<file path="src/rtl/posit_encoder_rne.sv">
// Bit-serial posit<N,ES> encoder with round-to-nearest-even, regime saturation,
// zero/NaR special cases and two's-complement negation of the final result.
module posit_encoder_rne #(
    parameter int N  = 32,
    parameter int ES = 2,
    parameter int FW = 32,
    parameter int KW = $clog2(N) + 1
) (
    input  logic          clk,
    input  logic          rst,
    input  logic          start,
    input  logic          sign_in,
    input  logic          zero_in,
    input  logic          nar_in,
    input  logic [KW-1:0] k_in,
    input  logic [ES-1:0] exp_in,
    input  logic [FW-1:0] frac_in,
    output logic [N-1:0]  p_out,
    output logic          busy,
    output logic          done
);

    localparam int SW = ES + FW;
    localparam int CW = $clog2(N);
    localparam logic [N-1:0] NAR = {1'b1, {(N-1){1'b0}}};

    typedef enum logic [2:0] {
        IDLE,
        LOAD,
        SHIFT,
        ROUND,
        FIN
    } state_t;

    state_t        state;
    logic          sign_q;
    logic          zero_q;
    logic          nar_q;
    logic [KW-1:0] k_q;
    logic [SW-1:0] s_q;
    logic [KW-1:0] run_cnt;
    logic          run_bit;
    logic          term_pend;
    logic [CW-1:0] cnt;
    logic [N-2:0]  mag;
    logic [N-1:0]  p_q;

    int            k_int;
    logic [KW-1:0] run_len;
    logic          next_bit;
    logic          guard;
    logic          sticky;
    logic          inc;
    logic [N-1:0]  mag_inc;
    logic [N-2:0]  mag_rnd;
    logic [N-1:0]  p_next;
    logic          accept;

    // Regime clamp: beyond +-(N-2) the regime alone would overflow the N-1 magnitude bits.
    always_comb begin
        k_int = int'($signed(k_q));
        if (k_int > N - 2)
            k_int = N - 2;
        else if (k_int < -(N - 2))
            k_int = -(N - 2);
        run_len = (k_int >= 0) ? KW'(k_int + 1) : KW'(-k_int);
    end

    // Stream order: regime run, terminator, then S MSB-first with zero fill.
    always_comb begin
        next_bit = 1'b0;
        if (run_cnt != '0)
            next_bit = run_bit;
        else if (term_pend)
            next_bit = ~run_bit;
        else
            next_bit = s_q[SW-1];
    end

    // NOTE: every always_comb output gets a default first, so no path can infer a latch.
    always_comb begin
        guard  = 1'b0;
        sticky = 1'b0;
        if (run_cnt == '0 && !term_pend) begin
            guard  = s_q[SW-1];
            sticky = |s_q[SW-2:0];
        end
        inc     = guard & (mag[0] | sticky);
        mag_inc = {1'b0, mag} + N'(inc);
        mag_rnd = mag_inc[N-1] ? '1 : mag_inc[N-2:0];
        p_next  = sign_q ? (~{1'b0, mag_rnd} + N'(1)) : {1'b0, mag_rnd};
    end

    // A new request lands in IDLE, or in FIN on the edge where done rises.
    assign accept = start && ((state == IDLE && !done) || state == FIN);

    // NOTE: state uses non-blocking assignments so every register samples pre-edge values;
    // only control outputs are reset, datapath registers are always loaded before use.
    always_ff @(posedge clk) begin
        if (rst) begin
            state <= IDLE;
            p_out <= '0;
            busy  <= 1'b0;
            done  <= 1'b0;
        end else begin
            done <= 1'b0;
            case (state)
                IDLE: ;
                LOAD: begin
                    if (nar_q) begin
                        p_q   <= NAR;
                        state <= FIN;
                    end else if (zero_q) begin
                        p_q   <= '0;
                        state <= FIN;
                    end else begin
                        run_cnt   <= run_len;
                        run_bit   <= (k_int >= 0);
                        term_pend <= 1'b1;
                        cnt       <= CW'(N - 1);
                        state     <= SHIFT;
                    end
                end
                SHIFT: begin
                    mag <= {mag[N-3:0], next_bit};
                    if (run_cnt != '0)
                        run_cnt <= run_cnt - KW'(1);
                    else if (term_pend)
                        term_pend <= 1'b0;
                    else
                        s_q <= {s_q[SW-2:0], 1'b0};
                    cnt <= cnt - CW'(1);
                    if (cnt == CW'(1))
                        state <= ROUND;
                end
                // Rounding and negation share one cycle so done lands N+2 edges after start.
                ROUND: begin
                    p_q   <= p_next;
                    state <= FIN;
                end
                FIN: begin
                    p_out <= p_q;
                    done  <= 1'b1;
                    busy  <= 1'b0;
                    state <= IDLE;
                end
                default: state <= IDLE;
            endcase

            if (accept) begin
                sign_q <= sign_in;
                zero_q <= zero_in;
                nar_q  <= nar_in;
                k_q    <= k_in;
                s_q    <= {exp_in, frac_in};
                busy   <= 1'b1;
                state  <= LOAD;
            end
        end
    end

endmodule

</file>
<file path="config.mk">
export PLATFORM = asap7
export DESIGN_NAME = posit_encoder_rne
export DESIGN_NICKNAME = d
export VERILOG_FILES = /design/src/rtl/posit_encoder_rne.sv
export SDC_FILE = /design/constraint.sdc
export NUM_CORES = 1
export LEC_CHECK = 0
export ABC_AREA = 1
export BUFFER_PORTS_ARGS = -buffer_cell BUFx2_ASAP7_75t_R
export CAP_MARGIN = 20
export CORE_UTILIZATION = 52
export CORNER = TC
export CTS_BUF_LIST = BUFx4_ASAP7_75t_R BUFx8_ASAP7_75t_R BUFx16f_ASAP7_75t_R
export DETAILED_ROUTE_END_ITERATION = 12
export PLACE_DENSITY = 0.72
export SLEW_MARGIN = 20
export SYNTH_ARGS = -nofsm -noshare
export SYNTH_HDL_FRONTEND = slang
export SYNTH_SLANG_ARGS = --single-unit
</file>
<file path="constraint.sdc">
# times in ps, capacitances in fF
create_clock -name clk -period 1220 [get_ports clk]
set_input_delay 244 -clock clk [delete_from_list [all_inputs] [get_ports clk]]
set_output_delay 244 -clock clk [all_outputs]
set_load 2 [all_outputs]
</file>
==> results_dict.tcl, run 1 <==
set metrics [dict create \
    path_max_fanout 40 \
    num_antenna_cells 0 \
    synth_area_sq_um 136 \
    ys_seq_area_share_pct 33.3 \
    synth-xor-area-share_pct 4.04 \
    avgViaCountPerCell 7.02 \
    die_x_um 18.2 \
    synth_top_area_cell "DFFHQNx1" \
    final.min_clock_period_ps 753 \
    worstHoldPathCells 1 \
    drcViolationCount 0 \
    area_growth_syn_to_layout_pct 10.5 \
    hold_class "reg2reg" \
    r2r-start "state[1]" \
    ys.flop_type "DFFHQNx1" \
    cpPeakStageDelay_ps 123 \
    rsz0062_at_grt "false" \
    finalHoldViolCount 0 \
    num_io_pins 80 \
    p_leak_nw 136 \
    start_util_pct 53.1 \
    dr.pass1.iters 4 \
    crit_buf_inv 5 \
    hpwlAfterDp_mm 1.83 \
    h-tree-depth 4 \
    postCtsSetupBuffers 0 \
    final_antenna_net_count 0 \
    cp_common_cell "INVx1" \
    crit_slowest_cell "INVx1" \
    crit_family "buffers and inverters" \
    gp_congestion 0.583 \
    worst_hold_path.endpoint "run_cnt[5]" \
    synth-simple-area-share_pct 32.0 \
    finalMaxSlewViolations 0 \
    routed_wl_mm 2.36 \
    ir_drop_mv 2.18 \
    synth_comb_area_leader "simple AND/OR/NAND/NOR gates" \
    nets 1199 \
    fin_skew_ps 14.4 \
    cts_hold_buf 0 \
    ys_warn_count 1 \
    cts_max_path_buffers 2 \
    die_area_sq_um 331 \
    period_share_pct 61.7 \
    rows 59 \
    fmax_mhz 1330 \
    cts_root_buffer "BUFx4" \
    drive_above_1_share_pct 23.2 \
    relSlewSlack_pct 25.0 \
    worstPathCellList "BUFx2 > INVx1 > BUFx3 > AND2x2 > INVx1 > OR3x1 > AND2x2 > INVx1 > OA211x2 > AOI21x1" \
    ys_ff_latch 156 \
    postSynthNetCount 1142 \
    die_h_um 18.2 \
    port-buffer-count 79 \
    fin_setup_tns_ps 0 \
    avgSynthCellArea_sq_um 0.125 \
    p_per_area_mw_per_mm2 3610 \
    grt_max_degree 75 \
    placed_cells 1252 \
    async_flop_share_pct 0 \
    dr.first_iter.drc_count 157 \
    yosysUniqueCellTypes 41 \
    vias 9011 \
    cts_tree "done" \
    clk-insertion-delay-late_ps 114 \
    grt_pass1_vias 8330 \
    core_sq_um 257 \
    reg2reg_to "s_q[15]" \
    postSynthCellCount 1096 \
    grt_usage_pct 8.88 \
    path_clk_slew_ps 16 \
    worstSetupPathType "in2reg" \
    drt-wirelength-per-cell_um 1.84 \
    cp.arrival_ps 835 \
    end_kind "flop" \
    setup_violations 0 \
    cts_buffers 17 \
    grt_pass1_wl_mm 3.88 \
    synth_compound_area_share_pct 22.8 \
    yosys.area.top_type_share_pct 33.3 \
    synthTopCellsByArea "DFFHQNx1 (33%), NAND2x1 (8.1%), NOR2x1 (6.5%)" \
    post_layout_nonfiller_instances 1284 \
    nFillCells 1356 \
    grt-ovfl-total 0 \
    tightest_slew_ps 240 \
    cts_resized 0 \
    holdCritStartpoint "run_cnt[5]" \
    rrSetupSlack_ps 530 \
    cts_sinks 156 \
    r2r_cells 10 \
    startpoint "rst" \
    start_kind "input port" \
    outcome "complete, no violations" \
    synth_fa_ha_area_share_pct 0 \
    cp.required_ps 1302 \
    drv_cap 0 \
]
-- worst max path at each step --
| stage | end | cells after the start |
|---|---|---|
| after floorplan | s_q[0] | 9 |
| after global placement | s_q[26] | 10 |
| after detailed placement | s_q[4] | 10 |
| after CTS | s_q[26] | 10 |
| after global routing | s_q[14] | 10 |
| final | s_q[15] | 10 |
-- layer usage --
metal | vias to the layer above | routed length, um | GRT usage (%)
M7 | - | 0 | 0
M2 | 4892 | 1020 | 22.3
M6 | 0 | 0 | 0
M3 | 357 | 1130 | 16.9
M4 | 49 | 177 | 2.42
M5 | 0 | 36 | 1.77
M1 | 3713 | - | -
-- Yosys cell counts (10+ instances only) --
master,instances
AND2x2,42
AND3x1,61
AND4x1,10
AO21x1,69
AO22x1,44
AOI21x1,59
BUFx2,36
DFFHQNx1,156
INVx1,154
NAND2x1,126
NAND2x2,10
NAND3x1,28
NOR2x1,101
NOR2x2,15
NOR3x1,13
OA211x2,33
OA21x2,10
OAI21x1,50
XOR2x2,28
-- worst register-to-register path: stages, from the launching register on --
cell	delay, ps
DFFHQNx1	63
INVx1	22
AND3x1	21
BUFx3	35
AND2x2	62
INVx1	97
OR3x1	36
AND2x2	90
INVx1	137
OA211x2	94
AOI21x1	14
-- report_power, final --
group / switching [W] / internal, W
logic: 0.0000740 / 0.0000583
registers: 0.0000273 / 0.000194
clock network: 0.0000867 / 0.000105
total: 0.000188 / 0.000357
-- cell type report --
cell class / instances / area, sq um / share of cell area, %
flip-flops and latches: 156 / 45.5 / 30.2
clock buffers: 17 / 5.23 / 3.47
multi-input cells: 738 / 80.3 / 53.2
well taps: 118 / 3.44 / 2.28
repair buffers: 82 / 6.02 / 3.99
clock inverters: 15 / 3.38 / 2.24
inverters: 158 / 6.97 / 4.62
-- sequential cells by signal, summed over array words and instances, names as in the netlist, 3 cells and up --
name,flops
k_q,6
mag,31
state,3
run_cnt,6
cnt,5
p_q,32
p_out,32
s_q,34
-- logic make-up (layout without fill, tap and decap cells) --
family                    Yosys count  after routing
xor gates and xnor gates           34             34
and+or+nand+nor                   427            427
buffers and inverters             202            272
DFF                               156            156
AOI/OAI and AO/OA                 277            277
-- placed cells by master, fill, tap and decap left out, types with 3 or more instances in the layout --
| master | Yosys | final |
|---|---|---|
| XOR2x2 | 28 | 28 |
| OA211x2 | 33 | 33 |
| NAND3x2 | 5 | 5 |
| NAND3x1 | 28 | 28 |
| AND3x1 | 61 | 61 |
| BUFx2 | 36 | 79 |
| OR3x1 | 6 | 6 |
| OA21x2 | 10 | 10 |
| INVx1 | 154 | 154 |
| AND4x1 | 10 | 10 |
| OAI22x1 | 7 | 7 |
| AO21x1 | 69 | 69 |
| INVx8 | 0 | 5 |
| BUFx16f | 0 | 16 |
| NOR2x2 | 15 | 15 |
| OAI21x1 | 50 | 50 |
| NOR3x1 | 13 | 13 |
| NAND2x1 | 126 | 126 |
| BUFx3 | 2 | 3 |
| INVx5 | 0 | 4 |
| INVx2 | 4 | 4 |
| NAND2x2 | 10 | 10 |
| AO22x1 | 44 | 44 |
| AOI21x1 | 59 | 59 |
| AND2x2 | 42 | 42 |
| DFFHQNx1 | 156 | 156 |
| XOR2x1 | 3 | 3 |
| NOR2x1 | 101 | 101 |
-- metrics by stage --
| step | utilization, % | instance area (sq um) | hold slack [ps] | power, W | setup WS (ps) |
|---|---|---|---|---|---|
| 3_5_place_dp | 55.3 | 142 | 51.5 | 0.000360 | 382 |
| 2_1_floorplan | - | 136 | 49.9 | 0.000346 | 719 |
| 3_3_place_gp | 55.3 | 142 | 51.2 | 0.000358 | 388 |
| 6_report | 58.6 | 151 | 51.6 | 0.000545 | 467 |
| 5_1_grt | 58.6 | 151 | 54.6 | 0.000561 | 449 |
| 4_1_cts | 58.6 | 151 | 51.7 | 0.000548 | 477 |
No activity file was read; power rests on OpenSTA's default activity.
==> run 2: changes to the inputs <==
PLACE_DENSITY = 0.75   (was 0.72)
clock period = 615 ps   (was 1220 ps; I/O delays follow)
==> run 2 against run 1 <==
Net effect:
- count of clock-buffer cells in the layout grew 3
- combinational power rose by 99%
- clock skew is 6.6 ps lower
- critical path depth grew 4
- sequential power up 99%
- final cell count grew 0.23%
- first-iteration DRC count is 17% higher
- global-route usage down 0.082 points
- utilization about the same
- sequential share of layout area is essentially flat
- non-clock buffer count rose by 3
==> results_dict.tcl, run 2 (synthesis results as in run 1) <==
set metrics [dict create \
    postCtsSetupBuffers 0 \
    cp_common_cell "NOR2x1" \
    core_sq_um 257 \
    grt_pass1_wl_mm 3.86 \
    rsz0062_at_grt "false" \
    routed_wl_mm 2.34 \
    top_regs "s_q x34, p_out x32, p_q x32" \
    drv_cap 0 \
    cts_sinks 156 \
    port-buffer-count 79 \
    num_antenna_cells 0 \
    drcViolationCount 0 \
    tightest_slew_ps 234 \
    final.min_clock_period_ps 505 \
    nets 1202 \
    cts_root_buffer "BUFx4" \
    mostFrequentLayoutCells "DFFHQNx1 (156), INVx1 (154), NAND2x1 (126)" \
    avgViaCountPerCell 7.00 \
    cp.required_ps 706 \
    rows 59 \
    cts_tree "done" \
    die_h_um 18.2 \
    grt_usage_pct 8.80 \
    fmax_mhz 1980 \
    path_clk_slew_ps 16 \
    die_x_um 18.2 \
    clk-insertion-delay-late_ps 109 \
    path_max_fanout 18 \
    finalMaxSlewViolations 0 \
    fin_setup_tns_ps 0 \
    start_kind "flop" \
    worstSetupPathType "reg2reg" \
    final_core_util_pct 58.6 \
    hpwlAfterDp_mm 1.82 \
    area_growth_syn_to_layout_pct 10.5 \
    cts_buffers 17 \
    final_antenna_net_count 0 \
    die_area_sq_um 331 \
    regMostFlops "s_q" \
    grt_max_degree 74 \
    ir_drop_mv 4.20 \
    cp.arrival_ps 596 \
    gp_congestion 0.578 \
    drive_above_1_share_pct 23.4 \
    grt-ovfl-total 0 \
    vias 9014 \
    drt-wirelength-per-cell_um 1.82 \
    grt_pass1_vias 8389 \
    end_kind "flop" \
    largest_reg_flops 34 \
    cts_hold_buf 0 \
    finalHoldViolCount 0 \
    start_util_pct 53.1 \
    hold_class "in2reg" \
    num_io_pins 80 \
    period_share_pct 82.2 \
    dr.pass1.iters 4 \
    p_per_area_mw_per_mm2 7140 \
    p_leak_nw 136 \
    h-tree-depth 4 \
    final_common_cell "DFFHQNx1" \
    relSlewSlack_pct 26.8 \
    outcome "complete, no violations" \
    cts_max_path_buffers 2 \
    dr.first_iter.drc_count 183 \
    fin_skew_ps 7.86 \
    crit_slowest_cell "NAND3x2" \
    cpPeakStageDelay_ps 80 \
    cts_resized 0 \
    setup_violations 0 \
    worstPathCellList "NAND2x2 > NOR2x2 > NAND3x2 > NOR3x2 > NAND3x2 > OAI21x1 > NOR2x1 > INVx1 > NOR2x1 > NAND2x1 > NOR2x1 > AOI21x1 > AND2x2 > OAI21x1" \
]
-- run 2: layout make-up --
class	count	area, sq um
clock buffers	20	5.90
clock inverters	12	2.41
well taps	118	3.44
inverters	158	6.97
multi-input cells	738	80.3
fillers	1304	106
flip-flops and latches	156	45.5
repair buffers	85	6.28
-- run 2: worst paths after layout --
path / end / from / cells after the start / slack, ps
min reg2reg: p_q[21] / p_q[21] / 1 / 53
min: zero_q / zero_in / 2 / 37
max: p_q[23] / run_cnt[0] / 14 / 110
max reg2reg: p_q[23] / run_cnt[0] / 14 / 110
-- run 2: metrics by stage --
step	setup slack, ps	area [sq um]	cells	hold slack (ps)	power (W)
after floorplan	195	136	1096	49.9	0.000686
after global placement	122	142	1255	52.2	0.000710
after detailed placement	119	142	1255	51.8	0.000713
after CTS	115	151	1287	36.4	0.00108
after global routing	86.7	151	1287	33.8	0.00111
final	110	151	1287	36.9	0.00108
-- run 2: per-layer routing --
metal,up-vias,track usage (%),wire length [um]
M7,-,0,0
M4,58,2.39,172
M2,4879,21.7,996
M3,358,17.4,1130
M6,0,0,4
M5,3,1.40,36
M1,3716,-,-
-- run 2: where the power goes --
group	internal [W]	switching, W	total, W
Clock	0.000221	0.000153	0.000373
Sequential	0.000386	0.0000543	0.000440
Combinational	0.000116	0.000147	0.000263
-- run 2: worst max-delay path: cells and delay by family, from the launching register on --
family / cells / cell delay [ps]
AO/OA/AOI/OAI: 3 / 77
buffers and inverters: 1 / 15
flip-flops: 1 / 67
AND/OR/NAND/NOR: 10 / 320
==> run 3: changes to the inputs <==
PLACE_DENSITY = 0.72   (was 0.75)
clock period = 530 ps   (was 615 ps; I/O delays follow)
==> run 3 against run 2 <==
Net effect:
- setup slack got worse by 69 ps
- count of clock-buffer cells in the layout fell by 2
- non-clock buffer count rose by 5
- combinational power rose by 19%
- sequential cell count did not move
- highest routed layer is now M5
- largest cell class unchanged
- global-route usage rose by 0.17 points
- critical endpoint is now p_q[13]
- critical path depth fell by 1
- cell area rose by 0.50%
==> results_dict.tcl, run 3 (synthesis results as in run 1) <==
set metrics [dict create \
    die_h_um 18.2 \
    rows 59 \
    setup_violations 0 \
    period_share_pct 92.4 \
    crit_family "simple AND/OR/NAND/NOR gates" \
    rsz0062_at_grt "false" \
    grt-ovfl-total 0 \
    final_antenna_net_count 0 \
    final.min_clock_period_ps 490 \
    cts_tree "done" \
    clkPwrFrac_pct 34.2 \
    grt_max_degree 74 \
    crit_cells 13 \
    cts_root_buffer "BUFx4" \
    cp.required_ps 627 \
    cts_sinks 156 \
    finalMaxSlewViolations 0 \
    top_regs "s_q x34, p_out x32, p_q x32" \
    reg2reg_to "p_q[13]" \
    worstPathCellList "NAND2x2 > NOR2x2 > NAND3x2 > NOR2x2 > NAND3x2 > NOR2x2 > NOR2x1 > NAND3x2 > NOR2x2 > NAND2x2 > OAI21x1 > XNOR2x2 > AO22x2" \
    die_x_um 18.2 \
    postCtsSetupBuffers 0 \
    fin_setup_tns_ps 0 \
    finalHoldViolCount 0 \
    dr.first_iter.drc_count 188 \
    nets 1207 \
    switching_share_pct 33.6 \
    start_kind "flop" \
    worstHoldPathCells 2 \
    hold_class "in2reg" \
    intPower_w 0.000825 \
    vias 9026 \
    relSlewSlack_pct 37.8 \
    cts_resized 0 \
    multi_input_area_sq_um 80.3 \
    fin_skew_ps 8.29 \
    drt-wirelength-per-cell_um 1.85 \
    p_leak_nw 137 \
    end_kind "flop" \
    num_io_pins 80 \
    dr.pass1.iters 4 \
    final_common_cell "DFFHQNx1" \
    avgViaCountPerCell 6.99 \
    path_max_fanout 11 \
    regMostFlops "s_q" \
    outcome "complete, no violations" \
    cts_max_path_buffers 2 \
    dp_slack_ps 47.1 \
    port-buffer-count 79 \
    r2r_cells 13 \
    cp.arrival_ps 587 \
    p_comb_share_pct 25.1 \
    worst_hold_path.endpoint "zero_q" \
    area_growth_syn_to_layout_pct 11.0 \
    hold_ws_ps 19.5 \
    cts_hold_buf 0 \
    routed_wl_mm 2.39 \
    cpPeakStageDelay_ps 67 \
    fmax_mhz 2040 \
    p_sw_w 0.000417 \
    gp_congestion 0.591 \
    mostFrequentLayoutCells "DFFHQNx1 (156), INVx1 (154), NAND2x1 (126)" \
    holdCritStartpoint "zero_in" \
    start_util_pct 53.1 \
    drive_above_1_share_pct 23.7 \
    dr_wl_m4_um 172 \
    clk-insertion-delay-late_ps 108 \
    r2r-start "run_cnt[0]" \
    path_clk_slew_ps 16 \
    tightest_slew_ps 199 \
    rrSetupSlack_ps 40 \
    setup_ws_ps 40.3 \
    core_sq_um 257 \
    ir_drop_mv 4.44 \
    largest_reg_flops 34 \
    cts_buffers 17 \
    seq_area_sq_um 45.5 \
    crit_slowest_cell "DFFHQNx1" \
    worstSetupPathType "reg2reg" \
    drcViolationCount 0 \
    crit_buf_inv 0 \
    grt_pass1_vias 8215 \
    p_seq_share_pct 40.7 \
    cp_common_cell "NOR2x2" \
    num_antenna_cells 0 \
    wl_m2_mm 1.05 \
    h-tree-depth 4 \
    grt_usage_pct 8.97 \
    die_area_sq_um 331 \
    drv_cap 0 \
    hpwlAfterDp_mm 1.85 \
    m3WireLength_mm 1.13 \
    grt_pass1_wl_mm 3.90 \
    nFillCells 1348 \
    p_per_area_mw_per_mm2 8200 \
]
run 3: cell count changes in the layout (fill, tap and decap cells not counted), sizes merged:
cell | previous run | this run
BUF | 105 | 108
INV | 165 | 167
run 3: how the worst max path moves through the flow:
stage	from	to	slack (ps)
2_1_floorplan	run_cnt[0]	p_q[30]	110
3_3_place_gp	run_cnt[1]	p_q[24]	52
3_5_place_dp	run_cnt[1]	p_q[24]	47
4_1_cts	run_cnt[0]	p_q[13]	42
5_1_grt	run_cnt[0]	p_q[13]	18
6_report	run_cnt[0]	p_q[13]	40
run 3: final cells by class:
type	instances	share of cell area [%]
Clock buffer	18	3.57
Clock inverter	14	1.82
Multi-Input combinational cell	738	53.0
Timing Repair Buffer	90	4.74
Inverter	158	4.60
Sequential cell	156	30.0
Tap cell	118	2.27
run 3: layer usage:
metal  share of wire (%)  up-vias  track usage [%]
M7                     0        -                0
M6                     0        0                0
M5                   1.4        0             1.69
M4                   7.2       47             2.24
M3                    47      360             17.1
M2                    44     4891             22.8
M1                     -     3728                -
run 3: worst register-to-register path: cells and delay by family (launching register included):
kind,cells,stage delay [ps]
flip-flops,1,67
XOR/XNOR,1,42
AO/OA/AOI/OAI,2,53
AND/OR/NAND/NOR,10,318
run 3: metrics by stage:
step,total power [W],instances,utilization [%],cell area (sq um)
final,0.00124,1292,58.9,152
after global routing,0.00128,1292,58.9,152
after CTS,0.00124,1290,58.7,151
after detailed placement,0.000827,1258,55.5,143
after global placement,0.000824,1258,55.5,143
after floorplan,0.000796,1096,-,136
run 3: power by group through the flow:
stage / Clock (W) / Sequential [W] / Combinational [W]
2_1_floorplan: 0 / 0.000507 / 0.000289
3_3_place_gp: 0 / 0.000517 / 0.000307
3_5_place_dp: 0 / 0.000518 / 0.000309
4_1_cts: 0.000428 / 0.000507 / 0.000310
5_1_grt: 0.000440 / 0.000510 / 0.000329
6_report: 0.000425 / 0.000506 / 0.000312
